## src/rtl/bcd_conv_arbiter_if.sv

```systemverilog
// Bundle of the requester-side and converter-side signals of bcd_conv_arbiter.
// The master modport is the arbiter's view; the slave modport is the view of
// the surrounding system (requesters plus the converter).
interface bcd_conv_arbiter_if #(
    parameter int N_REQ = 4
);
    localparam int ID_W = (N_REQ > 1) ? $clog2(N_REQ) : 1;

    // requester side
    logic [N_REQ-1:0]   req;
    logic [8*N_REQ-1:0] val;
    logic [N_REQ-1:0]   ack;
    logic [3:0]         res_hundreds;
    logic [3:0]         res_tens;
    logic [3:0]         res_ones;
    logic [ID_W-1:0]    res_id;
    logic               busy;
    logic               err;

    // converter side
    logic               cv_start;
    logic [7:0]         cv_in;
    logic [3:0]         cv_hundreds;
    logic [3:0]         cv_tens;
    logic [3:0]         cv_ones;
    logic               cv_done;

    modport master (
        input  req, val, cv_hundreds, cv_tens, cv_ones, cv_done,
        output ack, res_hundreds, res_tens, res_ones, res_id, busy, err,
               cv_start, cv_in
    );

    modport slave (
        output req, val, cv_hundreds, cv_tens, cv_ones, cv_done,
        input  ack, res_hundreds, res_tens, res_ones, res_id, busy, err,
               cv_start, cv_in
    );
endinterface

```

## src/rtl/bcd_conv_arbiter.sv

```systemverilog
// Round-robin arbiter that shares one binary-to-BCD converter between N_REQ
// producers. Drives the converter's level start/done handshake, returns the
// digits with a one-cycle one-hot ack, and aborts a stalled conversion after
// TIMEOUT cycles with a one-cycle err pulse.
module bcd_conv_arbiter #(
    parameter int N_REQ   = 4,
    parameter int TIMEOUT = 64
) (
    input  logic              clk,
    input  logic              nrst,
    bcd_conv_arbiter_if.master bus
);
    localparam int ID_W  = (N_REQ > 1) ? $clog2(N_REQ) : 1;
    localparam int TMO_W = $clog2(TIMEOUT) + 1;
    localparam logic [TMO_W-1:0] TMO_LAST = TMO_W'(TIMEOUT - 1);

    typedef enum logic [1:0] {IDLE, WAIT_DONE, RELEASE} state_t;

    state_t             state_q, state_d;
    logic [ID_W-1:0]    ptr_q, ptr_d;
    logic [ID_W-1:0]    gnt_q, gnt_d;
    logic [TMO_W-1:0]   tmo_q, tmo_d;
    logic               cv_start_q, cv_start_d;
    logic [7:0]         cv_in_q, cv_in_d;
    logic [N_REQ-1:0]   ack_q, ack_d;
    logic               err_q, err_d;
    logic               busy_q, busy_d;
    logic [3:0]         res_h_q, res_h_d;
    logic [3:0]         res_t_q, res_t_d;
    logic [3:0]         res_o_q, res_o_d;
    logic [ID_W-1:0]    res_id_q, res_id_d;

    logic               found;
    logic [ID_W-1:0]    pick;
    logic [7:0]         pick_val;
    logic [N_REQ-1:0]   rot;

    // requester index following g, wrapping at N_REQ (N_REQ need not be a power of two)
    function automatic logic [ID_W-1:0] next_id(input logic [ID_W-1:0] g);
        if (int'(g) >= N_REQ - 1) return '0;
        return g + ID_W'(1);
    endfunction

    // round-robin search: rotate req so ptr sits at bit 0, take the lowest set bit
    always_comb begin
        int p;
        found    = 1'b0;
        pick     = '0;
        pick_val = '0;
        p        = 0;
        rot      = N_REQ'({bus.req, bus.req} >> ptr_q);
        for (int i = 0; i < N_REQ; i++) begin
            if (!found && rot[i]) begin
                found = 1'b1;
                p     = int'(ptr_q) + i;
                if (p >= N_REQ) p = p - N_REQ;
                pick  = ID_W'(p);
            end
        end
        for (int i = 0; i < N_REQ; i++) begin
            if (ID_W'(i) == pick) pick_val = bus.val[8*i +: 8];
        end
    end

    // next-state and registered-output logic of the IDLE/WAIT_DONE/RELEASE sequencer
    always_comb begin
        state_d    = state_q;
        ptr_d      = ptr_q;
        gnt_d      = gnt_q;
        tmo_d      = tmo_q;
        cv_start_d = cv_start_q;
        cv_in_d    = cv_in_q;
        ack_d      = '0;
        err_d      = 1'b0;
        res_h_d    = res_h_q;
        res_t_d    = res_t_q;
        res_o_d    = res_o_q;
        res_id_d   = res_id_q;
        case (state_q)
            IDLE: begin
                if (found) begin
                    gnt_d      = pick;
                    cv_in_d    = pick_val;
                    cv_start_d = 1'b1;
                    tmo_d      = '0;
                    state_d    = WAIT_DONE;
                end
            end
            WAIT_DONE: begin
                if (bus.cv_done) begin
                    res_h_d    = bus.cv_hundreds;
                    res_t_d    = bus.cv_tens;
                    res_o_d    = bus.cv_ones;
                    res_id_d   = gnt_q;
                    for (int i = 0; i < N_REQ; i++) ack_d[i] = (ID_W'(i) == gnt_q);
                    cv_start_d = 1'b0;
                    ptr_d      = next_id(gnt_q);
                    tmo_d      = '0;
                    state_d    = RELEASE;
                end else if (tmo_q == TMO_LAST) begin
                    cv_start_d = 1'b0;
                    err_d      = 1'b1;
                    ptr_d      = next_id(gnt_q);
                    tmo_d      = '0;
                    state_d    = RELEASE;
                end else begin
                    tmo_d = tmo_q + TMO_W'(1);
                end
            end
            RELEASE: begin
                // wait for done to drop so the next grant never sees a stale done
                if (!bus.cv_done) begin
                    state_d = IDLE;
                end else if (tmo_q == TMO_LAST) begin
                    err_d   = 1'b1;
                    tmo_d   = '0;
                    state_d = IDLE;
                end else begin
                    tmo_d = tmo_q + TMO_W'(1);
                end
            end
            default: state_d = IDLE;
        endcase
        busy_d = (state_d != IDLE);
    end

    // state and output registers, all cleared asynchronously
    always_ff @(posedge clk or negedge nrst) begin
        if (!nrst) begin
            state_q    <= IDLE;
            ptr_q      <= '0;
            gnt_q      <= '0;
            tmo_q      <= '0;
            cv_start_q <= 1'b0;
            cv_in_q    <= '0;
            ack_q      <= '0;
            err_q      <= 1'b0;
            busy_q     <= 1'b0;
            res_h_q    <= '0;
            res_t_q    <= '0;
            res_o_q    <= '0;
            res_id_q   <= '0;
        end else begin
            state_q    <= state_d;
            ptr_q      <= ptr_d;
            gnt_q      <= gnt_d;
            tmo_q      <= tmo_d;
            cv_start_q <= cv_start_d;
            cv_in_q    <= cv_in_d;
            ack_q      <= ack_d;
            err_q      <= err_d;
            busy_q     <= busy_d;
            res_h_q    <= res_h_d;
            res_t_q    <= res_t_d;
            res_o_q    <= res_o_d;
            res_id_q   <= res_id_d;
        end
    end

    assign bus.cv_start     = cv_start_q;
    assign bus.cv_in        = cv_in_q;
    assign bus.ack          = ack_q;
    assign bus.err          = err_q;
    assign bus.busy         = busy_q;
    assign bus.res_hundreds = res_h_q;
    assign bus.res_tens     = res_t_q;
    assign bus.res_ones     = res_o_q;
    assign bus.res_id       = res_id_q;
endmodule

```

## src/flat_wrapper.sv

```systemverilog
// flat-port wrapper written by rule: the top's interface ports become plain ports
module bcd_conv_arbiter_flat 
#(
    parameter int N_REQ   = 4,
    parameter int TIMEOUT = 64
)
  (clk, nrst, bus_req, bus_val, bus_cv_hundreds, bus_cv_tens, bus_cv_ones, bus_cv_done, bus_ack, bus_res_hundreds, bus_res_tens, bus_res_ones, bus_res_id, bus_busy, bus_err, bus_cv_start, bus_cv_in);
  bcd_conv_arbiter_if #(.N_REQ(N_REQ)) bus_i ();
  input  logic clk;
  input  logic nrst;
  input wire logic [$bits(bus_i.req)-1:0] bus_req;
  input wire logic [$bits(bus_i.val)-1:0] bus_val;
  input wire logic [$bits(bus_i.cv_hundreds)-1:0] bus_cv_hundreds;
  input wire logic [$bits(bus_i.cv_tens)-1:0] bus_cv_tens;
  input wire logic [$bits(bus_i.cv_ones)-1:0] bus_cv_ones;
  input wire logic [$bits(bus_i.cv_done)-1:0] bus_cv_done;
  output wire logic [$bits(bus_i.ack)-1:0] bus_ack;
  output wire logic [$bits(bus_i.res_hundreds)-1:0] bus_res_hundreds;
  output wire logic [$bits(bus_i.res_tens)-1:0] bus_res_tens;
  output wire logic [$bits(bus_i.res_ones)-1:0] bus_res_ones;
  output wire logic [$bits(bus_i.res_id)-1:0] bus_res_id;
  output wire logic [$bits(bus_i.busy)-1:0] bus_busy;
  output wire logic [$bits(bus_i.err)-1:0] bus_err;
  output wire logic [$bits(bus_i.cv_start)-1:0] bus_cv_start;
  output wire logic [$bits(bus_i.cv_in)-1:0] bus_cv_in;
  assign bus_i.req = bus_req;
  assign bus_i.val = bus_val;
  assign bus_i.cv_hundreds = bus_cv_hundreds;
  assign bus_i.cv_tens = bus_cv_tens;
  assign bus_i.cv_ones = bus_cv_ones;
  assign bus_i.cv_done = bus_cv_done;
  assign bus_ack = bus_i.ack;
  assign bus_res_hundreds = bus_i.res_hundreds;
  assign bus_res_tens = bus_i.res_tens;
  assign bus_res_ones = bus_i.res_ones;
  assign bus_res_id = bus_i.res_id;
  assign bus_busy = bus_i.busy;
  assign bus_err = bus_i.err;
  assign bus_cv_start = bus_i.cv_start;
  assign bus_cv_in = bus_i.cv_in;
  bcd_conv_arbiter #(.N_REQ(N_REQ), .TIMEOUT(TIMEOUT)) u_core (.clk(clk), .nrst(nrst), .bus(bus_i));
endmodule
```

## config.mk

```make
export PLATFORM = asap7
export DESIGN_NAME = bcd_conv_arbiter_flat
export DESIGN_NICKNAME = d
export VERILOG_FILES = /design/src/rtl/bcd_conv_arbiter_if.sv /design/src/rtl/bcd_conv_arbiter.sv /design/src/flat_wrapper.sv
export SDC_FILE = /design/constraint.sdc
export NUM_CORES = 1
export LEC_CHECK = 0
export BUFFER_PORTS_ARGS = -buffer_cell BUFx2_ASAP7_75t_R
export CAP_MARGIN = 25
export CORE_ASPECT_RATIO = 1.75
export CORE_MARGIN = 2.5
export CORE_UTILIZATION = 30
export CORNER = WC
export CTS_BUF_LIST = BUFx2_ASAP7_75t_R
export CTS_CLUSTER_SIZE = 14
export DETAILED_ROUTE_END_ITERATION = 7
export PLACE_DENSITY_LB_ADDON = 0.05
export SYNTH_ARGS = -nofsm -noshare
export SYNTH_HDL_FRONTEND = slang
export SYNTH_SLANG_ARGS = --single-unit
```

## constraint.sdc

```tcl
# times in ps, capacitances in fF
create_clock -name clk -period 470 [get_ports clk]
set_input_delay 141 -clock clk [delete_from_list [all_inputs] [get_ports clk]]
set_output_delay 141 -clock clk [all_outputs]
set_load 3 [all_outputs]
```

==> Word level (Yosys, flattened, before mapping) <==
Cells that the tools add are included.
{ "word_totals": {"regBits": 42, "output_inout_bits": 29} }
{ "classes": {"add_sub_neg": 9, "order_cmp": 5, "eq_ne": 12, "shifts": 1, "muxes": 48, "n_reduce_logical": 18} }
{ "op_table": {"columns": ["cell", "n"], "rows": [
  ["$mux 2", 18],
  ["$mux 8", 4],
  ["$mux 7", 4],
  ["$pmux 7 s3", 1],
  ["$mux 1", 16],
  ["$ge 3x3->1 const B", 3],
  ["$eq 2x2->1 const A", 4],
  ["$mux 4", 2],
  ["$shr 8x2->4", 1],
  ["$sub 2x1->2 const B", 4],
  ["$add 7x1->7 const B", 1],
  ["$eq 7x6->1 const B", 1],
  ["$add 2x2->3 const B", 2],
  ["$logic_not 2->1", 3],
  ["$pmux 2 s3", 1],
  ["$reduce_and 2->1", 3],
  ["$reduce_and 3->1", 2],
  ["$reduce_bool 2->1", 3],
  ["$eq 1x2->1 const A", 2],
  ["$pmux 1 s2", 2],
  ["$add 2x1->3 const B", 1],
  ["$ge 2x3->1 const B", 1],
  ["$logic_and 1x1->1", 3],
  ["$logic_not 1->1", 3],
  ["8 further kinds", 8]
]} }

==> Depth between registers and ports, before layout <==
Gate-level depths: netlist of the first run.
{ "depth": {"ltp_word": 16, "mapped_depth": 7, "mapped_depth_nobuf": 5} }

==> Least setup slack after synthesis of the first run <==
No wires, ideal clock.
{ "synth_timing": {"path_type": "input to register", "startpoint": "in bus_req[1]", "endpoint": "reg u_core.cv_in_q[0], in the netlist u_core.bus.cv_in[0]", "setup_ps": 32.4, "t_arrival_ps": 399.7, "required_ps": 437.6, "path_slack_ps": 37.8, "stages": 7, "n_path_buf": 2, "cell_sequence": "OR2x2 > NAND2x1 > OA21x2 > BUFx3 > AO21x1 > OA211x2 > BUFx6f"} }
{ "synth_via": {"elab_chain_len": 16, "word_cells_on_any_way": 24} }
{ "synth_rtl": {"columns": ["element", "line", "source"], "rows": [
  ["start, declared", "flat_wrapper.sv:11", "input wire logic [$bits(bus_i.req)-1:0] bus_req;"],
  ["$shr 8x2->4 (*)", "bcd_conv_arbiter.sv:51", "rot = N_REQ'({bus.req, bus.req} >> ptr_q);"],
  ["$mux 1", "bcd_conv_arbiter.sv:53", "if (!found && rot[i]) begin"],
  ["$logic_not 1->1", "bcd_conv_arbiter.sv:53", null],
  ["$logic_and 1x1->1", "bcd_conv_arbiter.sv:53", null],
  ["$mux 1", "bcd_conv_arbiter.sv:53", null],
  ["$logic_not 1->1", "bcd_conv_arbiter.sv:53", null],
  ["$logic_and 1x1->1", "bcd_conv_arbiter.sv:53", null],
  ["$mux 1", "bcd_conv_arbiter.sv:53", null],
  ["$logic_not 1->1", "bcd_conv_arbiter.sv:53", null],
  ["$logic_and 1x1->1", "bcd_conv_arbiter.sv:53", null],
  ["$mux 2", "bcd_conv_arbiter.sv:53", null],
  ["$logic_not 2->1", "bcd_conv_arbiter.sv:61", "if (ID_W'(i) == pick) pick_val = bus.val[8*i +: 8];"],
  ["$mux 8 (4 in a row)", "bcd_conv_arbiter.sv:61", null],
  ["end signal, assigned", "bcd_conv_arbiter.sv:149", "cv_in_q <= cv_in_d;"],
  ["end, declared", "bcd_conv_arbiter.sv:24", "logic [7:0] cv_in_q, cv_in_d;"]
]} }
Mark *: on every way between the ends. The rest lies on a longest branch, timed or not.
A chain may end at the register's enable or synchronous reset.

==> Worst setup path in the final report of the first run <==
{ "layout_timing": {"startpoint": "reg u_core.tmo_q[1]", "endpoint": "reg u_core.ptr_q[1]"} }
{ "layout_via": {"elab_chain_len": 3} }
{ "layout_rtl": {"columns": ["element", "line", "source"], "rows": [
  ["start, declared", "bcd_conv_arbiter.sv:22", "logic [TMO_W-1:0] tmo_q, tmo_d;"],
  ["start signal, assigned", "bcd_conv_arbiter.sv:147", "tmo_q <= tmo_d;"],
  ["$eq 7x6->1", "bcd_conv_arbiter.sv:100", "end else if (tmo_q == TMO_LAST) begin"],
  ["$reduce_bool 2->1 (no source line)", null, null],
  ["$reduce_and 2->1 (no source line)", null, null],
  ["end signal, assigned", "bcd_conv_arbiter.sv:145", "ptr_q <= ptr_d;"],
  ["end, declared", "bcd_conv_arbiter.sv:20", "logic [ID_W-1:0] ptr_q, ptr_d;"]
]} }
Every way passes these cells.

==> key figures, run 1 <==
Run status
  • Outcome: finished, final reports clean

GRT
  • Largest net degree at the start of global routing: 23
  • First-pass GRT wire length: 1360 µm
  • Total track usage: 0.0422
  • M3 Use GR: 0.0899
  • Grt peak-use layer: M3
  • Aggregate global routing overflow: 0
  • M2 usage: 0.0692
  • M4 Usage GRT: 0.0288
  • Vias in the first global route: 2645

Worst setup path
  • Worst path max stage delay: 128 ps
  • Worst setup SP type: flip-flop
  • CP required: 529 ps
  • Critical Path Sink Type: flip-flop
  • Slowest cell on the critical path: DFFASRHQNx1
  • Kind of critical path: flip-flop to flip-flop
  • Crit path max fanout: 5
  • Crit-path cells: OR3x1 -> OR5x1 -> AO21x1 -> INVx1 -> OA21x2
  • Crit path DAT: 482 ps

Routing
  • Pre-Repair DR Iteration Count: 3
  • Wl on M2: 301 µm
  • ANT nets after route: 0
  • Final wirelength: 894 µm
  • DR vias: 2688
  • DR DRC count: 0
  • DRT iter0 DRCs: 97
  • WL per Instance: 1.86 µm
  • M3 WL: 443 µm
  • WL M4: 109 µm
  • Vias per Instance: 5.60

CTS
  • Post-CTS Setup Bufs: 0
  • Clock latency on the worst-skew pair: 84 ps
  • Num CTS Buffers: 5
  • CTS tree: built
  • Reg clk slew, reported paths: 62 ps
  • Hold Buf Count CTS: 0
  • Clk sinks: 42
  • Clock Path Buffers: 2
  • H-tree Lvls: 2
  • CTS root buffer: BUFx2
  • Post_cts resized: 0

Power and ir drop
  • Max IR drop VDD: 0.00194 V
  • Clk pwr share: 0.094
  • P per Cell Area: 9180 nW/µm²
  • Leak: 0.423 µW
  • Sw frac: 0.416
  • Reg power frac: 0.337
  • Gate power share: 0.569
  • Pint: 245 µW
  • NetSw: 175 µW

Place
  • Number of port buffers: 79
  • GPL Wtd Cong: 0.515
  • Final HPWL DP: 759 µm
  • Placed Instance Area: 45.2 µm²

STA
  • Min Tclk post-route: 423 ps
  • Crit share post-route: 0.901
  • Hold slack: 63.9 ps
  • Slew headroom: 0.544
  • Fmax: 2360 MHz
  • Final clock skew: 9.83 ps
  • RSZ-0062 raised after global routing: no
  • Final setup vio count: 0
  • Slew @ Worst Pin: 146 ps
  • Final hold viol count: 0
  • Max Slew Vio Count: 0

Synth
  • Synth Area per Inst: 0.139 µm²
  • Yosys reg bits: 42
  • Top cells by area, synth: DFFASRHQNx1, OA211x2, AO21x1
  • Cell Area, Synth: 34.7 µm²
  • Synth unique cells: 29
  • Prevailing post-synth register cell: DFFASRHQNx1
  • Async S/R FF share, synth: 1.00
  • Post-Synthesis Cells: 249
  • Syn. warnings: 1
  • Most frequent cell after synthesis: INVx1
  • Synth cell count leaders: INVx1, DFFASRHQNx1, OA211x2
  • Top-area cell type share of the netlist area: 0.459
  • Seq/Total Area, Yosys: 0.459
  • Top cell type by total area after synthesis: DFFASRHQNx1

Floorplan
  • Die Y: 19.2 µm
  • Core Box Area: 111 µm²
  • Rows: 51
  • Die X: 13.1 µm
  • I/O pin count: 80
  • Starting Density: 0.313
  • Total die area: 252 µm²

Min path
  • HP Class: input port to asynchronous set/reset pin

Final layout
  • Ant diodes: 0
  • Layout area overhead: 32.2%
  • Fin nets: 428
  • Finished Cell Area: 45.8 µm²
  • Ratio of cells with drive above 1 in the final layout: 0.439

Flow run
  • Max cap viols: 0
-- cells in the final DEF (no fill, tap or decap), drive strengths merged --
cell	Yosys	routed
OR2	5	5
AOI221	2	2
NAND2	10	10
OA211	34	34
BUF	14	99
AO32	3	3
OR5	1	1
OAI21	5	5
OA21	8	8
INV	45	48
AO22	1	1
AND3	10	10
AO21	30	30
AND5	1	1
NAND3	1	1
OR4	4	4
TIEHI	1	42
DFFASRHQN	42	42
AND2	12	12
AO221	7	7
AOI21	2	2
XOR2	2	2
OR3	3	3
NOR2	5	5
OAI22	1	1
-- worst max-delay path, delay by kind of cell, from the launching register on --
family,cells,cell delay (ps)
compound gates,2,88
buf+inv,1,27
flops,1,128
simple gates,2,157
-- path summary, 6_finish.rpt --
kind	from	to	slack [ps]	cells after the start
worst max-delay path	u_core.tmo_q[1]	u_core.ptr_q[1]	47	5
min in group clk	u_core.bus.res_tens[0]	u_core.bus.res_tens[0]	100	2
worst min register to register	u_core.bus.res_tens[0]	u_core.bus.res_tens[0]	100	2
worst min-delay path	nrst	u_core.bus.res_tens[0]	64	1
max in group asynchronous	nrst	u_core.bus.res_hundreds[1]	273	2
worst max register to register	u_core.tmo_q[1]	u_core.ptr_q[1]	47	5
-- flip-flops by register name, summed over array words and instances (netlist names), 4 cells and up --
signal	cells
u_core.tmo_q	7
u_core.bus.res_ones	4
u_core.bus.res_hundreds	4
u_core.bus.ack	4
u_core.bus.cv_in	8
u_core.bus.res_tens	4
-- stage by stage --
stage / utilization / cells / setup WS (ps) / power (µW) / setup TNS (ps)
floorplan: - / 290 / 37.8 / 335 / 0
global placement: 0.408 / 472 / 3.77 / 387 / 0
detailed placement: 0.408 / 472 / -4.03 / 387 / -12.9
CTS: 0.414 / 480 / 44.0 / 427 / 0
global route: 0.414 / 480 / 32.6 / 442 / 0
finish: 0.414 / 480 / 46.7 / 421 / 0
-- power by group through the flow --
stage                     Combinational, µW  Clock (µW)  Sequential [µW]
after floorplan                         196           0              139
final                                   239        39.6              142
after detailed placement                243           0              144
after CTS                               244        41.0              142
after global routing                    254        43.3              144
after global placement                  243           0              144
-- cells by family (layout without fill, tap and decap cells) --
logic type	count (synthesis)	in the layout	synth area share
flops	42	42	0.459
simple gates	52	52	0.137
other cells	1	42	0.00126
buf+inv	59	147	0.0967
compound gates	93	93	0.297
xor+xnor	2	2	0.00925
-- routing by layer --
metal  up-vias  share of wire
M1        1081              -
M2        1456           0.34
M3         120           0.50
M4          31           0.12
M5           0          0.045
M6           0              0
M7           -              0
-- cell type report --
type | instances | area, µm²
fillers | 664 | 65.0
flip-flops and latches | 42 | 15.9
multi-input cells | 147 | 15.4
repair buffers | 94 | 7.14
well taps | 102 | 2.97
inverters | 45 | 2.00
tie cells | 42 | 1.84
clock buffers | 5 | 0.365
clock inverters | 3 | 0.248
(Power assumes the default switching activity.)
==> run 2: changes to the inputs <==
--- a/config.mk
+++ b/config.mk
@@ -9,7 +9,7 @@
 export CAP_MARGIN = 25
 export CORE_ASPECT_RATIO = 1.75
 export CORE_MARGIN = 2.5
-export CORE_UTILIZATION = 30
+export CORE_UTILIZATION = 54
 export CORNER = WC
 export CTS_BUF_LIST = BUFx2_ASAP7_75t_R
 export CTS_CLUSTER_SIZE = 14
==> run 2 against run 1 <==
Compared with the run above:
- first-iteration DRC count fell by 43%
- utilization rose by 32 points
- non-clock buffer count did not move
- power fell by 1.1%
- clock skew fell by 0.55 ps
- critical endpoint is now u_core.tmo_q[2]
- critical path type unchanged
- largest power group unchanged
- highest routed layer unchanged
==> key figures, run 2 (synthesized netlist as in run 1, its figures left out) <==
Run status
  • Outcome: finished, final reports clean

GRT
  • First-pass GRT wire length: 1240 µm
  • M3 Use GR: 0.116
  • M4 Usage GRT: 0.0304
  • Total track usage: 0.0550
  • Vias in the first global route: 2614
  • Largest net degree at the start of global routing: 23
  • Aggregate global routing overflow: 0
  • M2 usage: 0.0967
  • Grt peak-use layer: M3

Power and ir drop
  • Leak: 0.422 µW
  • Total power draw: 416 µW
  • P per Cell Area: 9240 nW/µm²
  • Max IR drop VDD: 0.00215 V

Worst setup path
  • Crit path max fanout: 6
  • Crit path DAT: 478 ps
  • Register-to-Register Setup Slack: 48 ps
  • Crit path max-delay family: simple AND/OR/NAND/NOR gates
  • Worst setup SP type: flip-flop
  • R2R Path End: u_core.tmo_q[2]
  • R2R depth: 5
  • Kind of critical path: flip-flop to flip-flop
  • Slowest cell on the critical path: DFFASRHQNx1
  • Crit-path cells: INVx1 -> OR3x1 -> NAND2x1 -> AND5x1 -> AO21x1
  • CP required: 526 ps
  • Worst reg2reg startpoint: u_core.state_q[0]
  • Critical Path Sink Type: flip-flop
  • Worst path max stage delay: 126 ps
  • CP Buf/Inv Count: 1

Routing
  • DR vias: 2736
  • Vias per Instance: 6.03
  • WL per Instance: 1.77 µm
  • Pre-Repair DR Iteration Count: 4
  • ANT nets after route: 0
  • Final wirelength: 802 µm
  • Wl on M2: 268 µm
  • DR DRC count: 0
  • M3 WL: 389 µm
  • WL M4: 97 µm
  • DRT iter0 DRCs: 55

Final layout
  • Layout area overhead: 29.9%
  • Commonest non-fill, non-tap cell in the layout: BUFx2
  • Fin cells: 454
  • Most frequent cells in the layout: BUFx2, INVx1, DFFASRHQNx1, TIEHIx1, OA211x2
  • Max reg flops: 8
  • Fillers: 348
  • Ant diodes: 0
  • Seq. cell area: 15.9 µm²
  • Fin nets: 428
  • Ratio of cells with drive above 1 in the final layout: 0.439
  • Area of the multi-input gates: 15.4 µm²

STA
  • Final clock skew: 9.28 ps
  • Min Tclk post-route: 422 ps
  • Final hold viol count: 0
  • Final setup vio count: 0
  • Slew @ Worst Pin: 136 ps
  • Crit share post-route: 0.897
  • Hold slack: 65.8 ps
  • Slew headroom: 0.576
  • Max Slew Vio Count: 0
  • RSZ-0062 raised after global routing: no
  • Setup TNS: 0 ps
  • Fmax: 2370 MHz

CTS
  • Post-CTS Setup Bufs: 0
  • CTS root buffer: BUFx2
  • Hold Buf Count CTS: 0
  • Clock latency on the worst-skew pair: 81 ps
  • Clk sinks: 42
  • H-tree Lvls: 2
  • Reg clk slew, reported paths: 60 ps
  • Clock Path Buffers: 2
  • CTS tree: built
  • Post_cts resized: 0
  • Num CTS Buffers: 5

Floorplan
  • Total die area: 172 µm²
  • I/O pin count: 80
  • Die Y: 15.6 µm
  • Rows: 38
  • Die X: 11.1 µm
  • Starting Density: 0.564
  • Core Box Area: 61.5 µm²

Place
  • Final HPWL DP: 672 µm
  • GPL Wtd Cong: 0.554
  • Number of port buffers: 79
  • Placed cells: 446

Min path
  • HP Class: input port to asynchronous set/reset pin

Flow run
  • Max cap viols: 0
==> run 2: cell count changes in the layout (fill, tap and decap cells not counted) <==
cell	previous run	this run
BUFx2	93	94
INVx5	1	0
INVx2	3	4
BUFx3	2	1
==> run 2: per-layer routing <==
layer  vias up  part of all wire
M6           0                 0
M2        1448              0.33
M4          39              0.12
M7           -                 0
M5           0             0.059
M1        1081                 -
M3         168              0.49
==> run 2: worst max-delay path by stage <==
stage	startpoint	to	slack, ps	depth (start not counted)
finish	u_core.state_q[0]	u_core.tmo_q[2]	48	5
CTS	u_core.state_q[0]	u_core.tmo_q[2]	50	5
floorplan	bus_req[1]	u_core.bus.cv_in[0]	38	7
global placement	bus_req[3]	u_core.tmo_q[5]	8	7
global route	u_core.state_q[0]	u_core.tmo_q[2]	34	5
detailed placement	bus_req[3]	u_core.tmo_q[5]	1	7
==> run 2: per-stage QoR <==
step,cell area (µm²),util,setup WS (ps)
after floorplan,36.5,-,37.8
after global placement,44.5,0.723,7.86
after detailed placement,44.5,0.723,1.23
after CTS,45.0,0.732,50.4
after global routing,45.0,0.732,33.6
final,45.0,0.732,48.3
==> run 2: final cells by class <==
cell class | count | area share
multi-input cells | 147 | 0.341
tie cells | 42 | 0.0408
clock inverters | 3 | 0.00453
clock buffers | 5 | 0.00810
flip-flops and latches | 42 | 0.354
well taps | 76 | 0.0492
repair buffers | 94 | 0.158
inverters | 45 | 0.0444
==> run 2: where the power goes <==
group / leakage (µW) / internal, µW / switching (µW) / total, µW
combinational: 0.320 / 112 / 125 / 237
clock: 0.00754 / 10.4 / 26.5 / 36.9
sequential: 0.0942 / 121 / 20.8 / 142
==> run 3: changes to the inputs <==
--- a/config.mk
+++ b/config.mk
@@ -5,11 +5,12 @@
 export SDC_FILE = /design/constraint.sdc
 export NUM_CORES = 1
 export LEC_CHECK = 0
+export ABC_AREA = 1
 export BUFFER_PORTS_ARGS = -buffer_cell BUFx2_ASAP7_75t_R
 export CAP_MARGIN = 25
 export CORE_ASPECT_RATIO = 1.75
 export CORE_MARGIN = 2.5
-export CORE_UTILIZATION = 54
+export CORE_UTILIZATION = 55
 export CORNER = WC
 export CTS_BUF_LIST = BUFx2_ASAP7_75t_R
 export CTS_CLUSTER_SIZE = 14
==> run 3 against run 2 <==
Compared with the run above:
- the run now ends with negative setup slack unresolved
- via count rose by 14%
- combinational power rose by 110%
- routed wire length rose by 15%
- clock skew fell by 0.77 ps
- worst setup slack got worse by 99 ps
- utilization rose by 4.0 points
- critical path type unchanged
- largest cell class is now multi-input gates
==> key figures, run 3 <==
STA
  • Min Tclk post-route: 521 ps
  • Max Slew Vio Count: 0
  • Hold slack: 61.4 ps
  • Slew @ Worst Pin: 151 ps
  • Final setup vio count: 18
  • Setup ws final: -50.6 ps
  • Crit share post-route: 1.11
  • Final clock skew: 8.52 ps
  • Slew headroom: 0.529
  • Final hold viol count: 0
  • Fmax: 1920 MHz
  • RSZ-0062 raised after global routing: yes

Place
  • Dpl ws: -82.2 ps
  • GPL Wtd Cong: 0.546
  • Number of port buffers: 79
  • Final HPWL DP: 794 µm
  • Placed cells: 553

Final layout
  • Max reg flops: 8
  • Fin util: 0.772
  • Fin cells: 572
  • Ratio of cells with drive above 1 in the final layout: 0.347
  • Layout area overhead: 34.2%
  • Commonest non-fill, non-tap cell in the layout: BUFx2
  • Fin nets: 540
  • Most frequent cells in the layout: BUFx2, INVx1, DFFASRHQNx1, TIEHIx1, AND3x1
  • Ant diodes: 0

Power and ir drop
  • P per Cell Area: 12200 nW/µm²
  • Reg power frac: 0.204
  • Gate power share: 0.740
  • Max IR drop VDD: 0.00340 V
  • Clk pwr share: 0.056
  • Sw frac: 0.483
  • NetSw: 328 µW
  • Leak: 0.527 µW
  • Pint: 351 µW

Min path
  • HP Class: input port to asynchronous set/reset pin

Synth
  • Seq/Total Area, Yosys: 0.382
  • Synth Area per Inst: 0.128 µm²
  • Synth cell count leaders: INVx1, DFFASRHQNx1, NOR2x1
  • Synth unique cells: 27
  • Async S/R FF share, synth: 1.00
  • Yosys reg bits: 42
  • Cell Area, Synth: 41.6 µm²
  • Top-area cell type share of the netlist area: 0.382
  • Top cell type by total area after synthesis: DFFASRHQNx1
  • Top cells by area, synth: DFFASRHQNx1, INVx1, NOR2x1
  • Post-Synthesis Cells: 326
  • Prevailing post-synth register cell: DFFASRHQNx1
  • Syn. warnings: 1
  • Most frequent cell after synthesis: INVx1

Routing
  • DRT iter0 DRCs: 11
  • Vias per Instance: 5.46
  • ANT nets after route: 0
  • WL per Instance: 1.61 µm
  • Final wirelength: 919 µm
  • DR vias: 3125
  • Wl on M2: 270 µm
  • DR DRC count: 0
  • M3 WL: 472 µm
  • WL M4: 90 µm
  • Pre-Repair DR Iteration Count: 2

Floorplan
  • Total die area: 191 µm²
  • I/O pin count: 80
  • Die Y: 16.5 µm
  • Die X: 11.6 µm
  • Starting Density: 0.576
  • Core Box Area: 72.3 µm²
  • Rows: 41

GRT
  • Aggregate global routing overflow: 0
  • Total track usage: 0.0589
  • First-pass GRT wire length: 1450 µm
  • Vias in the first global route: 3125
  • Largest net degree at the start of global routing: 27

CTS
  • Reg clk slew, reported paths: 56 ps
  • CTS root buffer: BUFx2
  • Num CTS Buffers: 5
  • CTS tree: built
  • Clock Path Buffers: 2
  • Clock latency on the worst-skew pair: 81 ps
  • Hold Buf Count CTS: 0
  • Clk sinks: 42
  • H-tree Lvls: 2

Worst setup path
  • Worst setup SP type: flip-flop
  • CP required: 524 ps
  • Crit path DAT: 575 ps
  • Kind of critical path: flip-flop to flip-flop
  • Crit path max fanout: 8
  • Critical Path Sink Type: flip-flop

Run status
  • Failing checks: negative setup slack
  • Outcome: finished, violations left

Flow run
  • Max cap viols: 0
## run 3: cell count changes after synthesis, moves of 6 or more
cell      delta
NAND2x2      +8
OAI21x1     +13
AND3x1      +18
INVx1       +30
NAND2x1     +15
AOI21x1     +14
NOR3x1      +14
AO221x1      -6
AOI211x1     +7
OA211x2     -34
NOR2x1      +25
OA21x2       -7
## run 3: layout make-up
cell class / count / area (µm²)
Tie cell: 42 / 1.84
Sequential cell: 42 / 15.9
Inverter: 79 / 3.73
Multi-Input combinational cell: 195 / 21.4
Clock buffer: 7 / 0.510
Timing Repair Buffer: 123 / 9.97
Clock inverter: 1 / 0.0729
Timing Repair inverter: 1 / 0.0583
Tap cell: 82 / 2.39
Fill cell: 412 / 16.5
## run 3: logic make-up (layout without fill, tap and decap cells)
kind of cell    Yosys count  count (layout)  share of synthesized area
simple gates            125             125                      0.311
buf+inv                  88             211                      0.114
compound gates           68              68                      0.183
flops                    42              42                      0.382
xor+xnor                  2               2                    0.00770
other cells               1              42                    0.00105
## run 3: per-layer routing
metal,part of all wire,GRT usage,vias up
M1,-,-,1300
M3,0.51,0.129,152
M2,0.29,0.0939,1627
M6,0,0,0
M7,0,0,-
M5,0.092,0.0383,0
M4,0.098,0.0272,46
## run 3: timing repair
item	in CTS	in global routing
setup endpoints to repair	17	19
gates cloned	0	2
pin swaps	13	4
setup buffers	5	4
gates resized for setup	13	10
## run 3: stage by stage
| step | power [µW] | setup TNS, ps | instance area, µm² |
|---|---|---|---|
| floorplan | 505 | -334 | 43.7 |
| global placement | 607 | -956 | 53.7 |
| detailed placement | 612 | -1019 | 53.7 |
| CTS | 667 | -441 | 55.2 |
| global route | 711 | -805 | 55.9 |
| finish | 679 | -503 | 55.9 |
## run 3: path summary, 6_finish.rpt
check                                      from                     end  slack [ps]  cells after the start
worst max-delay path            u_core.ptr_q[0]     u_core.bus.cv_in[6]         -51                     14
worst min-delay path                       nrst  u_core.bus.res_tens[1]          61                      1
worst max register to register  u_core.ptr_q[0]     u_core.bus.cv_in[6]         -51                     14
worst min register to register  u_core.tmo_q[2]         u_core.tmo_q[2]          82                      1
max in group asynchronous                  nrst         u_core.tmo_q[1]         273                      2
min in group clk                    bus_val[31]     u_core.bus.cv_in[7]          81                      3
## run 3: worst max-delay path: stages (launching register included)
cell and delay (ps):
DFFASRHQNx1 112, BUFx6f 48, BUFx3 35, NAND2x2 22
NAND2x2 17, NOR2x2 30, INVx3 21, NAND2x1 20
NAND2x1 19, OAI21x1 28, OAI21x1 34, BUFx6f 39
NOR2x1 22, NOR3x1 23, AOI21x1 19
## run 3: power groups by stage
stage / Combinational, µW / Sequential (µW) / Clock, µW
3_3_place_gp: 466 / 141 / 0
5_1_grt: 530 / 140 / 40.6
6_report: 503 / 138 / 37.9
4_1_cts: 490 / 139 / 38.4
3_5_place_dp: 471 / 141 / 0
2_1_floorplan: 366 / 139 / 0
